### config.mk
export PLATFORM = asap7
export DESIGN_NAME = counter_multimode
export DESIGN_NICKNAME = d
export VERILOG_FILES = /design/src/rtl/counter_pkg.sv /design/src/rtl/counter_prescaler.sv /design/src/rtl/counter_multimode.sv
export SDC_FILE = /design/constraint.sdc
export NUM_CORES = 1
export LEC_CHECK = 0
export ABC_AREA = 1
export BUFFER_PORTS_ARGS = -buffer_cell BUFx2_ASAP7_75t_R
export CAP_MARGIN = 10
export CORE_AREA = 1 1 5.6 5.8
export CORNER = TC
export DETAILED_ROUTE_END_ITERATION = 10
export DIE_AREA = 0 0 6.6 6.8
export PLACE_DENSITY_LB_ADDON = 0.12
export SLEW_MARGIN = 40
export SYNTH_ARGS = -nofsm -noshare
export SYNTH_HDL_FRONTEND = slang
export SYNTH_SLANG_ARGS = --single-unit
export TNS_END_PERCENT = 10
### constraint.sdc
# times in ps, capacitances in fF
create_clock -name clock -period 280 [get_ports clock]
set_input_delay 14 -clock clock [delete_from_list [all_inputs] [get_ports clock]]
set_output_delay 14 -clock clock [all_outputs]
set_load 1 [all_outputs]
### src/rtl/counter_pkg.sv
// Shared constants and helpers for the multimode counter.
package counter_pkg;

    // Ceiling log2, used to size the prescaler phase register.
    function automatic int clog2(input int value);
        int r;
        r = 0;
        while ((1 << r) < value) r++;
        return r;
    endfunction

    localparam int CNT_W_DEFAULT = 5;

    // Boundary behaviour selected by the saturate input.
    localparam logic MODE_WRAP = 1'b0;
    localparam logic MODE_SAT  = 1'b1;

    // Count direction selected by the up input.
    localparam logic DIR_UP    = 1'b1;
    localparam logic DIR_DOWN  = 1'b0;

endpackage

### src/rtl/counter_prescaler.sv
// Clock-enable prescaler: emits one tick every Prescale enabled cycles.
// With Prescale==1 the phase register is bypassed and tick follows enable.
module counter_prescaler
    import counter_pkg::*;
#(
    parameter int Prescale = 1
) (
    input  logic clock,
    input  logic reset,
    input  logic enable,
    input  logic restart,
    output logic tick
);

    generate
        if (Prescale == 1) begin : g_bypass
            assign tick = enable & ~restart;
        end else begin : g_div
            localparam int PH_W = clog2(Prescale);
            localparam logic [PH_W-1:0] LAST = PH_W'(Prescale - 1);

            logic [PH_W-1:0] phase;

            assign tick = enable & ~restart & (phase == LAST);

            // Phase advances on enable, wraps on the step cycle, holds otherwise.
            always_ff @(posedge clock) begin
                if (reset || restart)
                    phase <= '0;
                else if (enable)
                    phase <= (phase == LAST) ? '0 : phase + 1'b1;
            end
        end
    endgenerate

endmodule

### src/rtl/counter_multimode.sv
// Up/down counter with programmable modulus, wrap/saturate modes, parallel
// load, prescaled stepping, registered terminal-count pulse and sticky overflow.
module counter_multimode
    import counter_pkg::*;
#(
    parameter int Size     = CNT_W_DEFAULT,
    parameter int Modulus  = 2 ** Size,
    parameter int Prescale = 1
) (
    input  logic            clock,
    input  logic            reset,
    input  logic            enable,
    input  logic            up,
    input  logic            saturate,
    input  logic            load,
    input  logic [Size-1:0] load_value,
    input  logic            clear_flags,
    output logic [Size-1:0] count,
    output logic            tc,
    output logic            overflow
);

    localparam int W1 = Size + 1;
    localparam logic [W1-1:0]   MOD_EXT = W1'(Modulus);
    localparam logic [W1-1:0]   MAX_EXT = W1'(Modulus - 1);
    localparam logic [Size-1:0] MAX     = Size'(Modulus - 1);

    logic            tick;
    logic [W1-1:0]   cnt_ext;
    logic [W1-1:0]   inc;
    logic [W1-1:0]   dec;
    logic            at_max;
    logic            at_min;
    logic            boundary;
    logic [Size-1:0] step_val;
    logic [Size-1:0] load_clamped;

    counter_prescaler #(.Prescale(Prescale)) u_prescaler (
        .clock   (clock),
        .reset   (reset),
        .enable  (enable),
        .restart (load),
        .tick    (tick)
    );

    // Next-count candidates and boundary detect, all in Size+1 bits so the
    // carry/borrow and the load clamp compare never alias.
    always_comb begin
        cnt_ext      = {1'b0, count};
        inc          = cnt_ext + 1'b1;
        dec          = cnt_ext - 1'b1;
        at_max       = (inc == MOD_EXT);
        at_min       = dec[Size];
        boundary     = tick & ((up == DIR_UP) ? at_max : at_min);
        step_val     = count;
        if (up == DIR_UP)
            step_val = at_max ? ((saturate == MODE_SAT) ? MAX : '0) : inc[Size-1:0];
        else
            step_val = at_min ? ((saturate == MODE_SAT) ? '0 : MAX) : dec[Size-1:0];
        load_clamped = ({1'b0, load_value} > MAX_EXT) ? MAX : load_value;
    end

    // Count register: reset > load > step > hold.
    always_ff @(posedge clock) begin
        if (reset)
            count <= '0;
        else if (load)
            count <= load_clamped;
        else if (tick)
            count <= step_val;
    end

    // Terminal-count pulse aligned with the count that follows a boundary step.
    always_ff @(posedge clock) begin
        if (reset)
            tc <= 1'b0;
        else
            tc <= boundary;
    end

    // Sticky overflow; a boundary in the same cycle as clear_flags keeps it set.
    always_ff @(posedge clock) begin
        if (reset)
            overflow <= 1'b0;
        else if (boundary)
            overflow <= 1'b1;
        else if (clear_flags)
            overflow <= 1'b0;
    end

endmodule

==> flow_summary.yaml, run 1 <==
sta:
  fmax_mhz: 4020
  grt_setup_unrepaired: "no"
  setup_viol: 0
  hold_viol: 0
  slew_viol_final: 0
  clock_skew_ps: 2.09
  fin_crit_sh_pct: 88.9
  worstMarginPinSlew_ps: 76.0
  min_period_ps: 249
  slew_headroom_pct: 76.2
  fin_setup_tns_ps: 0
routing:
  ant_nets: 0
  drcViolationCount: 0
  drt-pass1-iter-count: 2
  wire_per_inst_um: 1.30
  m4_wirelength_um: 15
  wl_um: 179
  route.vias.total: 767
  m3_length_um: 82
  routedLengthm2_um: 71
  drtIter0Drc: 2
  viasPerCell: 5.56
logic_synthesis:
  yosysSeqAreaShare_pct: 20.6
  postSynthAreaPerCell_um2: 0.119
  synth_nets: 95
  yosys_warnings: 1
  ys_seq_elements: 7
  ys_types: 22
  syn_area_um2: 9.90
  syn_inst: 83
floorplanning:
  die_y_um: 6.80
  core_area_um2: 20.8
  start_util_pct: 47.6
  die_area_um2: 44.9
  die_w_um: 6.60
  io_pins: 19
  placementRows: 17
setup_path:
  r2r_end: "count[0]$_SDFFE_PP0P_"
  required_ps: 317
  start_kind: "flop"
  cp_max_fo: 5
  arrival_ps: 285
  r2r-start: "count[0]$_SDFFE_PP0P_"
  cp_slowest_cell: "DFFHQNx1"
  crit_path_max_incr_delay_ps: 81
  endpoint_kind: "flop"
  path_class: "reg -> reg"
  r2r_cells: 8
  cp_cell_sequence: "NOR2x2, NAND2x1, NOR2x2, NAND2x2, AOI21x1, OAI21x1, AOI21x1, BUFx2"
  rrSetupSlack_ps: 31
power_and_ir_drop:
  ir_drop_uv: 1840
  power_density_nw_per_um2: 7990
  leakage_uw: 0.00933
  power_switching_uw: 36.1
  switching_share_pct: 36.8
  total_power_uw: 98.1
  pwr-share-comb_pct: 36.9
  pwr-share-seq_pct: 36.5
  power_frac_clock_pct: 26.6
  p_int_uw: 62.0
cts:
  clockBufferDepth: 2
  postCtsSetupBuffers: 0
  cts_root_buf: "BUFx2"
  h-tree-depth: 1
  numCtsBuffers: 3
  cts_sinks: 7
  clk_pin_slew_ps: 16
  cts_tree: "built"
  clock_latency_ps: 38
min_path:
  min_from: "load"
  holdCritPathClass: "in -> reg"
  min_path_cells: 3
  worst_hold_path.endpoint: "count[3]$_SDFFE_PP0P_"
place:
  port_buffers: 18
  dp.final_hpwl_um: 149
  globalplace.congestion: 0.475
run_status:
  status: "complete, no violations"
final_layout:
  multi_input_area_um2: 6.68
  fillers: 122
  layout-drive-gt1-share_pct: 43.3
  diodes: 0
  ff_latch_area_um2: 2.04
  layout-area-overhead-vs-synth_pct: 24.0
  fin_nets: 117
global_routing:
  overflow: 0
  grt_pass1_vias: 726
  grt_max_degree: 9
  grt_use_total_pct: 5.71
  grt_pass1_wl_um: 303
job:
  drv_cap: 0
-- power groups by stage --
stage                     Combinational, uW  Sequential, uW  Clock, uW
after detailed placement               35.2            36.8          0
after CTS                              36.4            35.8       26.4
after global placement                 35.0            36.8          0
after global routing                   38.2            35.9       27.6
final                                  36.2            35.8       26.1
after floorplan                        32.9            34.3          0
-- final cells by class --
class	count	area share (%)
sequential	7	16.6
clock buffer	4	2.38
inverter	13	4.87
tap	34	8.08
timing repair buffer	23	13.7
multi-input combinational	57	54.4
-- worst max-delay path by stage --
stage                                     start                    end  slack (ps)  cells past startpoint
after detailed placement  count[0]$_SDFFE_PP0P_  count[2]$_SDFFE_PP0P_          45                      7
after CTS                 count[0]$_SDFFE_PP0P_  count[0]$_SDFFE_PP0P_          30                      8
after global routing      count[0]$_SDFFE_PP0P_  count[0]$_SDFFE_PP0P_          21                      8
final                     count[0]$_SDFFE_PP0P_  count[0]$_SDFFE_PP0P_          31                      8
after global placement    count[0]$_SDFFE_PP0P_  count[2]$_SDFFE_PP0P_          46                      7
after floorplan           count[1]$_SDFFE_PP0P_  count[1]$_SDFFE_PP0P_          69                      7
-- placed cells by master (no fill, tap or decap) --
| cell | synthesis | layout |
|---|---|---|
| BUFx2 | 2 | 27 |
| AOI22x1 | 4 | 4 |
| INVx2 | 2 | 2 |
| NOR2x2 | 3 | 3 |
| XNOR2x2 | 1 | 1 |
| NAND3x1 | 1 | 1 |
| AND2x2 | 2 | 2 |
| OAI21x1 | 9 | 9 |
| AND3x1 | 2 | 2 |
| NAND2x1 | 6 | 6 |
| INVx1 | 11 | 11 |
| AOI21x1 | 13 | 13 |
| OA21x2 | 2 | 2 |
| AO21x2 | 1 | 1 |
| DFFHQNx1 | 7 | 7 |
| NOR2x1 | 4 | 4 |
| XOR2x2 | 3 | 3 |
| NAND2x2 | 4 | 4 |
| AO21x1 | 2 | 2 |
-- per-layer routing --
layer	GRT usage, %	share of wire [%]
M2	12.4	40
M7	0	0
M3	9.89	46
M4	2.67	8.4
M5	3.32	5.6
M6	0	0
-- state kept, by name, summed over array words and instances (netlist names) --
register	cells
count	5
overflow	1
tc	1
-- Yosys cell counts --
cell,n,area (um2)
OAI21x1,9,1.05
BUFx2,2,0.146
OA21x2,2,0.204
INVx2,2,0.117
BUFx3,2,0.175
AOI22x1,4,0.583
XNOR2x2,1,0.160
AO21x1,2,0.175
XOR2x2,3,0.481
AND2x2,2,0.175
BUFx6f,1,0.146
AOI21x1,13,1.52
INVx1,11,0.481
BUFx4f,1,0.117
DFFHQNx1,7,2.04
NAND3x1,1,0.160
NAND2x1,6,0.525
AO21x2,1,0.102
AND3x1,2,0.175
NOR2x2,3,0.437
NOR2x1,4,0.350
NAND2x2,4,0.583
-- stage by stage --
step	hold WS (ps)	utilization (%)	std cells	worst slack [ps]	area [um2]
final	12.0	59.0	138	31.1	12.3
after global routing	12.9	59.0	138	21.1	12.3
after CTS	12.1	59.0	138	30.4	12.3
after detailed placement	40.2	55.8	129	45.3	11.6
after global placement	40.2	55.8	129	46.5	11.6
after floorplan	22.5	-	83	68.5	9.90
-- repair_timing --
item | CTS | global route
hold buffers | 5 | 0
gates resized for setup | 0 | 0
hold endpoints to repair | 5 | 0
-- worst max-delay path: cells and delay by family, from the launching register on --
| kind | cells | cell delay, ps |
|---|---|---|
| and+or+nand+nor | 4 | 102 |
| DFF | 1 | 81 |
| AOI/OAI and AO/OA | 3 | 42 |
| buffers and inverters | 1 | 20 |
-- cells by family (layout without fill, tap and decap cells) --
family                 Yosys count  count (layout)  synth area share (%)
AO/OA/AOI/OAI                   31              31                  36.7
AND/OR/NAND/NOR                 22              22                  24.3
buffers and inverters           19              40                  11.9
flip-flops                       7               7                  20.6
XOR/XNOR                         4               4                  6.48
Note: power is estimated with default switching activity, not from simulation.
==> run 2, diff against run 1 <==
Settings changed: SETUP_SLACK_MARGIN from default to 40.0.
==> run 2 against run 1 <==
  * Fmax is 9.2% higher
  * Critical endpoint is now overflow$_SDFFE_PP0P_
  * Core utilization is 0.070 points higher
  * Clock-buffer cell count stayed put
  * Sequential cell count stayed put
  * Worst setup slack better by 21 ps
  * Global-route usage hardly changed
  * Highest routed layer unchanged
  * Clock skew is 0.19 ps higher
  * Hold slack worse by 1.6 ps
  * Critical path depth is 2 lower
  * Final area is 0.12% higher
  * Non-clock buffer count stayed put
  * Wire length stayed put
==> flow_summary.yaml, run 2 (same netlist as run 1, synthesis figures left out) <==
run_status:
  status: "complete, no violations"
power_and_ir_drop:
  power_density_nw_per_um2: 7990
  ir_drop_uv: 1840
  leakage_uw: 0.00936
cts:
  numCtsBuffers: 3
  clockBufferDepth: 2
  clk_pin_slew_ps: 17
  cts_sinks: 7
  h-tree-depth: 1
  cts_tree: "built"
  cts_root_buf: "BUFx2"
  clock_latency_ps: 38
global_routing:
  grt_pass1_vias: 730
  grt_use_total_pct: 5.72
  grt_max_degree: 9
  grt_pass1_wl_um: 303
  overflow: 0
place:
  dp.final_hpwl_um: 149
  dp_slack_ps: 45.3
  globalplace.congestion: 0.475
  dp_cells: 129
  port_buffers: 18
setup_path:
  endpoint_kind: "flop"
  crit_path_frequent_cell: "NAND2x2"
  cp_slowest_cell: "DFFHQNx2"
  cp_cell_sequence: "NAND2x2, NOR2x2, NAND2x2, NOR2x1, AO21x1, AO21x2"
  path_class: "reg -> reg"
  crit_family: "simple AND/OR/NAND/NOR gates"
  start_kind: "flop"
  arrival_ps: 262
  cp_num_buf_inv: 0
  crit_path_max_incr_delay_ps: 79
  cp_max_fo: 5
  required_ps: 314
sta:
  fin_crit_sh_pct: 81.4
  min_period_ps: 228
  slew_viol_final: 0
  slew_headroom_pct: 76.2
  grt_setup_unrepaired: "no"
  worst_slack_ps: 52.0
  clock_skew_ps: 2.28
  worstMarginPinSlew_ps: 76.0
  hold_viol: 0
  setup_viol: 0
  fin_setup_tns_ps: 0
  fmax_mhz: 4390
floorplanning:
  core_area_um2: 20.8
  die_y_um: 6.80
  io_pins: 19
  start_util_pct: 47.6
  die_area_um2: 44.9
  placementRows: 17
  die_w_um: 6.60
routing:
  viasPerCell: 5.55
  wl_um: 179
  ant_nets: 0
  drcViolationCount: 0
  route.vias.total: 766
  drt-pass1-iter-count: 2
  drtIter0Drc: 3
  wire_per_inst_um: 1.30
final_layout:
  regMostFlops: "count"
  largest_reg_flops: 5
  layoutNonFillerInstCount: 138
  diodes: 0
  final_common_cell: "BUFx2"
  fin_nets: 117
  layout-area-overhead-vs-synth_pct: 24.2
  layout-drive-gt1-share_pct: 44.2
  reg_top3: "count (5), overflow (1), tc (1)"
  layout_common_cells: "27 x BUFx2, 13 x AOI21x1, 11 x INVx1, 9 x OAI21x1"
min_path:
  holdCritPathClass: "in -> reg"
job:
  drv_cap: 0
## run 2: cell count changes in the layout (fill, tap and decap cells not counted)
cell      previous run  this run
DFFHQNx1             7         6
DFFHQNx2             0         1
## run 2: cell type report
| class | instances | area, um2 |
|---|---|---|
| Tap cell | 34 | 0.991 |
| Timing Repair Buffer | 23 | 1.68 |
| Clock buffer | 4 | 0.292 |
| Multi-Input combinational cell | 57 | 6.68 |
| Fill cell | 120 | 8.53 |
| Inverter | 13 | 0.598 |
| Sequential cell | 7 | 2.06 |
## run 2: final timing paths
path / startpoint / to / slack [ps] / cells after the start
setup / recovery: count[0]$_SDFFE_PP0P_ / overflow$_SDFFE_PP0P_ / 52 / 6
hold / removal: reset / count[0]$_SDFFE_PP0P_ / 10 / 3
setup reg to reg: count[0]$_SDFFE_PP0P_ / overflow$_SDFFE_PP0P_ / 52 / 6
hold reg to reg: overflow$_SDFFE_PP0P_ / overflow$_SDFFE_PP0P_ / 80 / 3
## run 2: where the power goes
| group | leakage, uW | total (uW) | switching (uW) | internal (uW) |
|---|---|---|---|---|
| combinational | 0.00747 | 36.1 | 20.5 | 15.6 |
| sequential | 0.00162 | 35.9 | 3.85 | 32.0 |
| clock | 0.000273 | 26.2 | 11.8 | 14.4 |
## run 2: metal layers
layer | wire, um | up-vias | track usage, %
M7 | 0 | - | 0
M5 | 10 | 0 | 3.32
M2 | 72 | 409 | 12.4
M3 | 82 | 34 | 10.0
M4 | 14 | 14 | 2.57
M1 | - | 309 | -
M6 | 0 | 0 | 0
## run 2: metrics by stage
step | instance area [um2] | power, uW | hold slack [ps] | utilization [%]
finish | 12.3 | 98.2 | 10.4 | 59.0
global route | 12.3 | 102 | 11.6 | 59.0
CTS | 12.3 | 98.6 | 12.1 | 59.0
detailed placement | 11.6 | 71.9 | 40.2 | 55.8
global placement | 11.6 | 71.8 | 40.2 | 55.8
floorplan | 9.90 | 67.2 | 22.5 | -
## run 2: repair_timing
action | CTS | global route
hold endpoints to repair | 5 | 0
gates resized for setup | 0 | 1
hold buffers | 5 | 0
setup buffers | 0 | 0
endpoints found under the setup margin | 0 | 2
## run 2: worst register-to-register path: cells and delay by family (launching register included)
kind | cells | stage delay [ps]
simple gates | 4 | 92
flops | 1 | 79
compound gates | 2 | 53
==> run 3, diff against run 2 <==
Settings changed: ABC_AREA 1 to 0, CORE_AREA 1 1 5.6 5.8 to 1 1 5.3 5.5, DIE_AREA 0 0 6.6 6.8 to 0 0 6.3 6.5.
Clock period 280 ps to 230 ps, I/O delays scaled along.
==> run 3 against run 2 <==
  * The flow now finishes with violations (setup timing)
  * Critical path depth decreased by 1
  * Register-to-register slack got worse by 59 ps
  * Final area increased by 3.0%
  * Total power increased by 25%
  * Combinational power increased by 38%
  * Critical path type unchanged
  * Largest power group unchanged
==> flow_summary.yaml, run 3 <==
sta:
  worst_slack_ps: -6.51
  fin_crit_sh_pct: 103
  whs_ps: 0.443
  slew_viol_final: 0
  min_period_ps: 237
  worstMarginPinSlew_ps: 47.0
  setup_viol: 1
  grt_setup_unrepaired: "yes"
  slew_headroom_pct: 85.3
  hold_viol: 0
  fmax_mhz: 4230
  clock_skew_ps: 2.78
final_layout:
  layout-drive-gt1-share_pct: 50.4
  layout-area-overhead-vs-synth_pct: 41.1
  multi_input_area_um2: 5.83
  final_common_cell: "BUFx2"
  fin_area_um2: 12.7
  fin_nets: 130
  layout_common_cells: "22 x BUFx2, 15 x BUFx3, 12 x INVx1, 9 x OR3x1, 7 x DFFHQNx1"
  regMostFlops: "count"
  reg_top3: "count (5), overflow (1), tc (1)"
  diodes: 0
  ff_latch_area_um2: 2.04
  fillers: 116
  largest_reg_flops: 5
cts:
  clockBufferDepth: 2
  clk_pin_slew_ps: 15
  h-tree-depth: 1
  cts_tree: "built"
  numCtsBuffers: 3
  cts_root_buf: "BUFx2"
  cts_sinks: 7
  clock_latency_ps: 38
min_path:
  min_path_cells: 3
  holdCritPathClass: "in -> reg"
  worst_hold_path.endpoint: "overflow$_SDFFE_PP0P_"
  min_from: "clear_flags"
floorplanning:
  die_y_um: 6.50
  core_area_um2: 18.4
  placementRows: 16
  die_w_um: 6.30
  die_area_um2: 41.0
  io_pins: 19
  start_util_pct: 48.7
logic_synthesis:
  synth_nets: 96
  ys_seq_elements: 7
  postSynthAreaPerCell_um2: 0.107
  syn_area_um2: 8.97
  syn_inst: 84
  synth_top_area_share_pct: 22.8
  yosys_warnings: 1
  ys_types: 21
  yosysSeqAreaShare_pct: 22.8
  async_flop_share_pct: 0
  yosysTopAreaCell: "DFFHQNx1"
  synth_top_flop_cell: "DFFHQNx1"
  synthTopCellsByArea: "DFFHQNx1 23%, OR3x1 8.8%, INVx1 6.8%"
  synth.most_common_cell: "INVx1"
  yosys-top-cells-count: "14 x INVx1, 9 x OR3x1, 7 x DFFHQNx1, 6 x OA21x2"
power_and_ir_drop:
  leakage_uw: 0.0115
  power_density_nw_per_um2: 9710
  ir_drop_uv: 3130
setup_path:
  r2r-start: "count[2]$_SDFFE_PP0P_"
  start_kind: "flop"
  path_class: "reg -> reg"
  crit_path_max_incr_delay_ps: 63
  endpoint_kind: "flop"
  required_ps: 256
  rrSetupSlack_ps: -7
  crit_path_frequent_cell: "OR4x1"
  cp_slowest_cell: "DFFHQNx1"
  r2r_cells: 5
  arrival_ps: 263
  r2r_end: "count[3]$_SDFFE_PP0P_"
  cp_max_fo: 4
  cp_cell_sequence: "OR4x1, OR4x1, OR2x2, OA211x2, AOI21x1"
global_routing:
  grt_use_total_pct: 6.53
  grt_pass1_vias: 865
  overflow: 0
  grt_max_degree: 13
  grt_pass1_wl_um: 344
routing:
  viasPerCell: 5.90
  wire_per_inst_um: 1.33
  drt-pass1-iter-count: 2
  wl_um: 198
  drcViolationCount: 0
  route.vias.total: 879
  drtIter0Drc: 2
  ant_nets: 0
  m3_length_um: 102
  routedLengthm2_um: 69
  m4_wirelength_um: 16
place:
  globalplace.congestion: 0.510
  dp.final_hpwl_um: 164
  port_buffers: 18
  dpl_cell_area_um2: 12.0
job:
  drv_cap: 0
run_status:
  violations: "setup timing"
  status: "complete, but fails checks"
==> run 3: timing repair <==
action                                  in CTS  in global routing
setup buffers                                1                  0
pin swaps                                   11                  7
gates resized for setup                      2                  3
endpoints found under the hold margin        1                  0
endpoints found under the setup margin       8                  8
hold buffers                                 1                  0
==> run 3: layout make-up <==
| cell class | count | share of cell area, % |
|---|---|---|
| sequential | 7 | 16.1 |
| multi-input combinational | 57 | 46.1 |
| inverter | 14 | 5.07 |
| timing repair buffer | 35 | 23.0 |
| tap | 32 | 7.37 |
| clock buffer | 4 | 2.30 |
==> run 3: kinds of logic (layout without fill, tap and decap cells) <==
group / count (synthesis) / after routing / synth area share (%)
simple gates: 34 / 34 / 35.4
xor+xnor: 2 / 2 / 3.58
buf+inv: 20 / 53 / 12.8
flops: 7 / 7 / 22.8
compound gates: 21 / 21 / 25.4
==> run 3: report_power, final <==
part / internal [uW] / switching (uW) / total (uW)
Sequential: 39.3 / 2.26 / 41.5
Combinational: 28.0 / 21.7 / 49.7
Clock: 17.5 / 14.1 / 31.6
Total: 84.8 / 38.1 / 123
==> run 3: worst max path at each step <==
stage                           from                    end  cells past startpoint  slack [ps]
2_1_floorplan  count[0]$_SDFFE_PP0P_  count[3]$_SDFFE_PP0P_                      6         -26
3_3_place_gp   count[1]$_SDFFE_PP0P_  count[3]$_SDFFE_PP0P_                      6          -9
3_5_place_dp   count[3]$_SDFFE_PP0P_  count[3]$_SDFFE_PP0P_                      5         -10
4_1_cts        count[2]$_SDFFE_PP0P_  count[3]$_SDFFE_PP0P_                      5          -6
5_1_grt        count[3]$_SDFFE_PP0P_  count[3]$_SDFFE_PP0P_                      5         -13
6_report       count[2]$_SDFFE_PP0P_  count[3]$_SDFFE_PP0P_                      5          -7
==> run 3: routing by layer <==
| metal | up-vias | global-route usage (%) | share of wire (%) |
|---|---|---|---|
| M5 | 0 | 2.11 | 5.1 |
| M6 | 0 | 0 | 0 |
| M1 | 353 | - | - |
| M2 | 469 | 11.9 | 35 |
| M3 | 44 | 14.2 | 52 |
| M4 | 13 | 3.50 | 8.1 |
| M7 | - | 0 | 0 |
==> run 3: metrics by stage <==
| stage | power [uW] | cells | setup TNS, ps | worst slack, ps | utilization [%] |
|---|---|---|---|---|---|
| after floorplan | 75.7 | 84 | -49.9 | -25.9 | - |
| after global placement | 90.3 | 143 | -9.26 | -9.26 | 65.3 |
| after detailed placement | 90.4 | 143 | -11.1 | -10.0 | 65.3 |
| after CTS | 122 | 149 | -5.94 | -5.94 | 68.0 |
| after global routing | 127 | 149 | -23.5 | -13.0 | 68.7 |
| final | 123 | 149 | -6.51 | -6.51 | 68.7 |
==> run 3: worst max-delay path, delay by kind of cell, from the launching register on <==
family	cells	cell delay, ps
simple gates	3	115
flops	1	63
compound gates	2	47
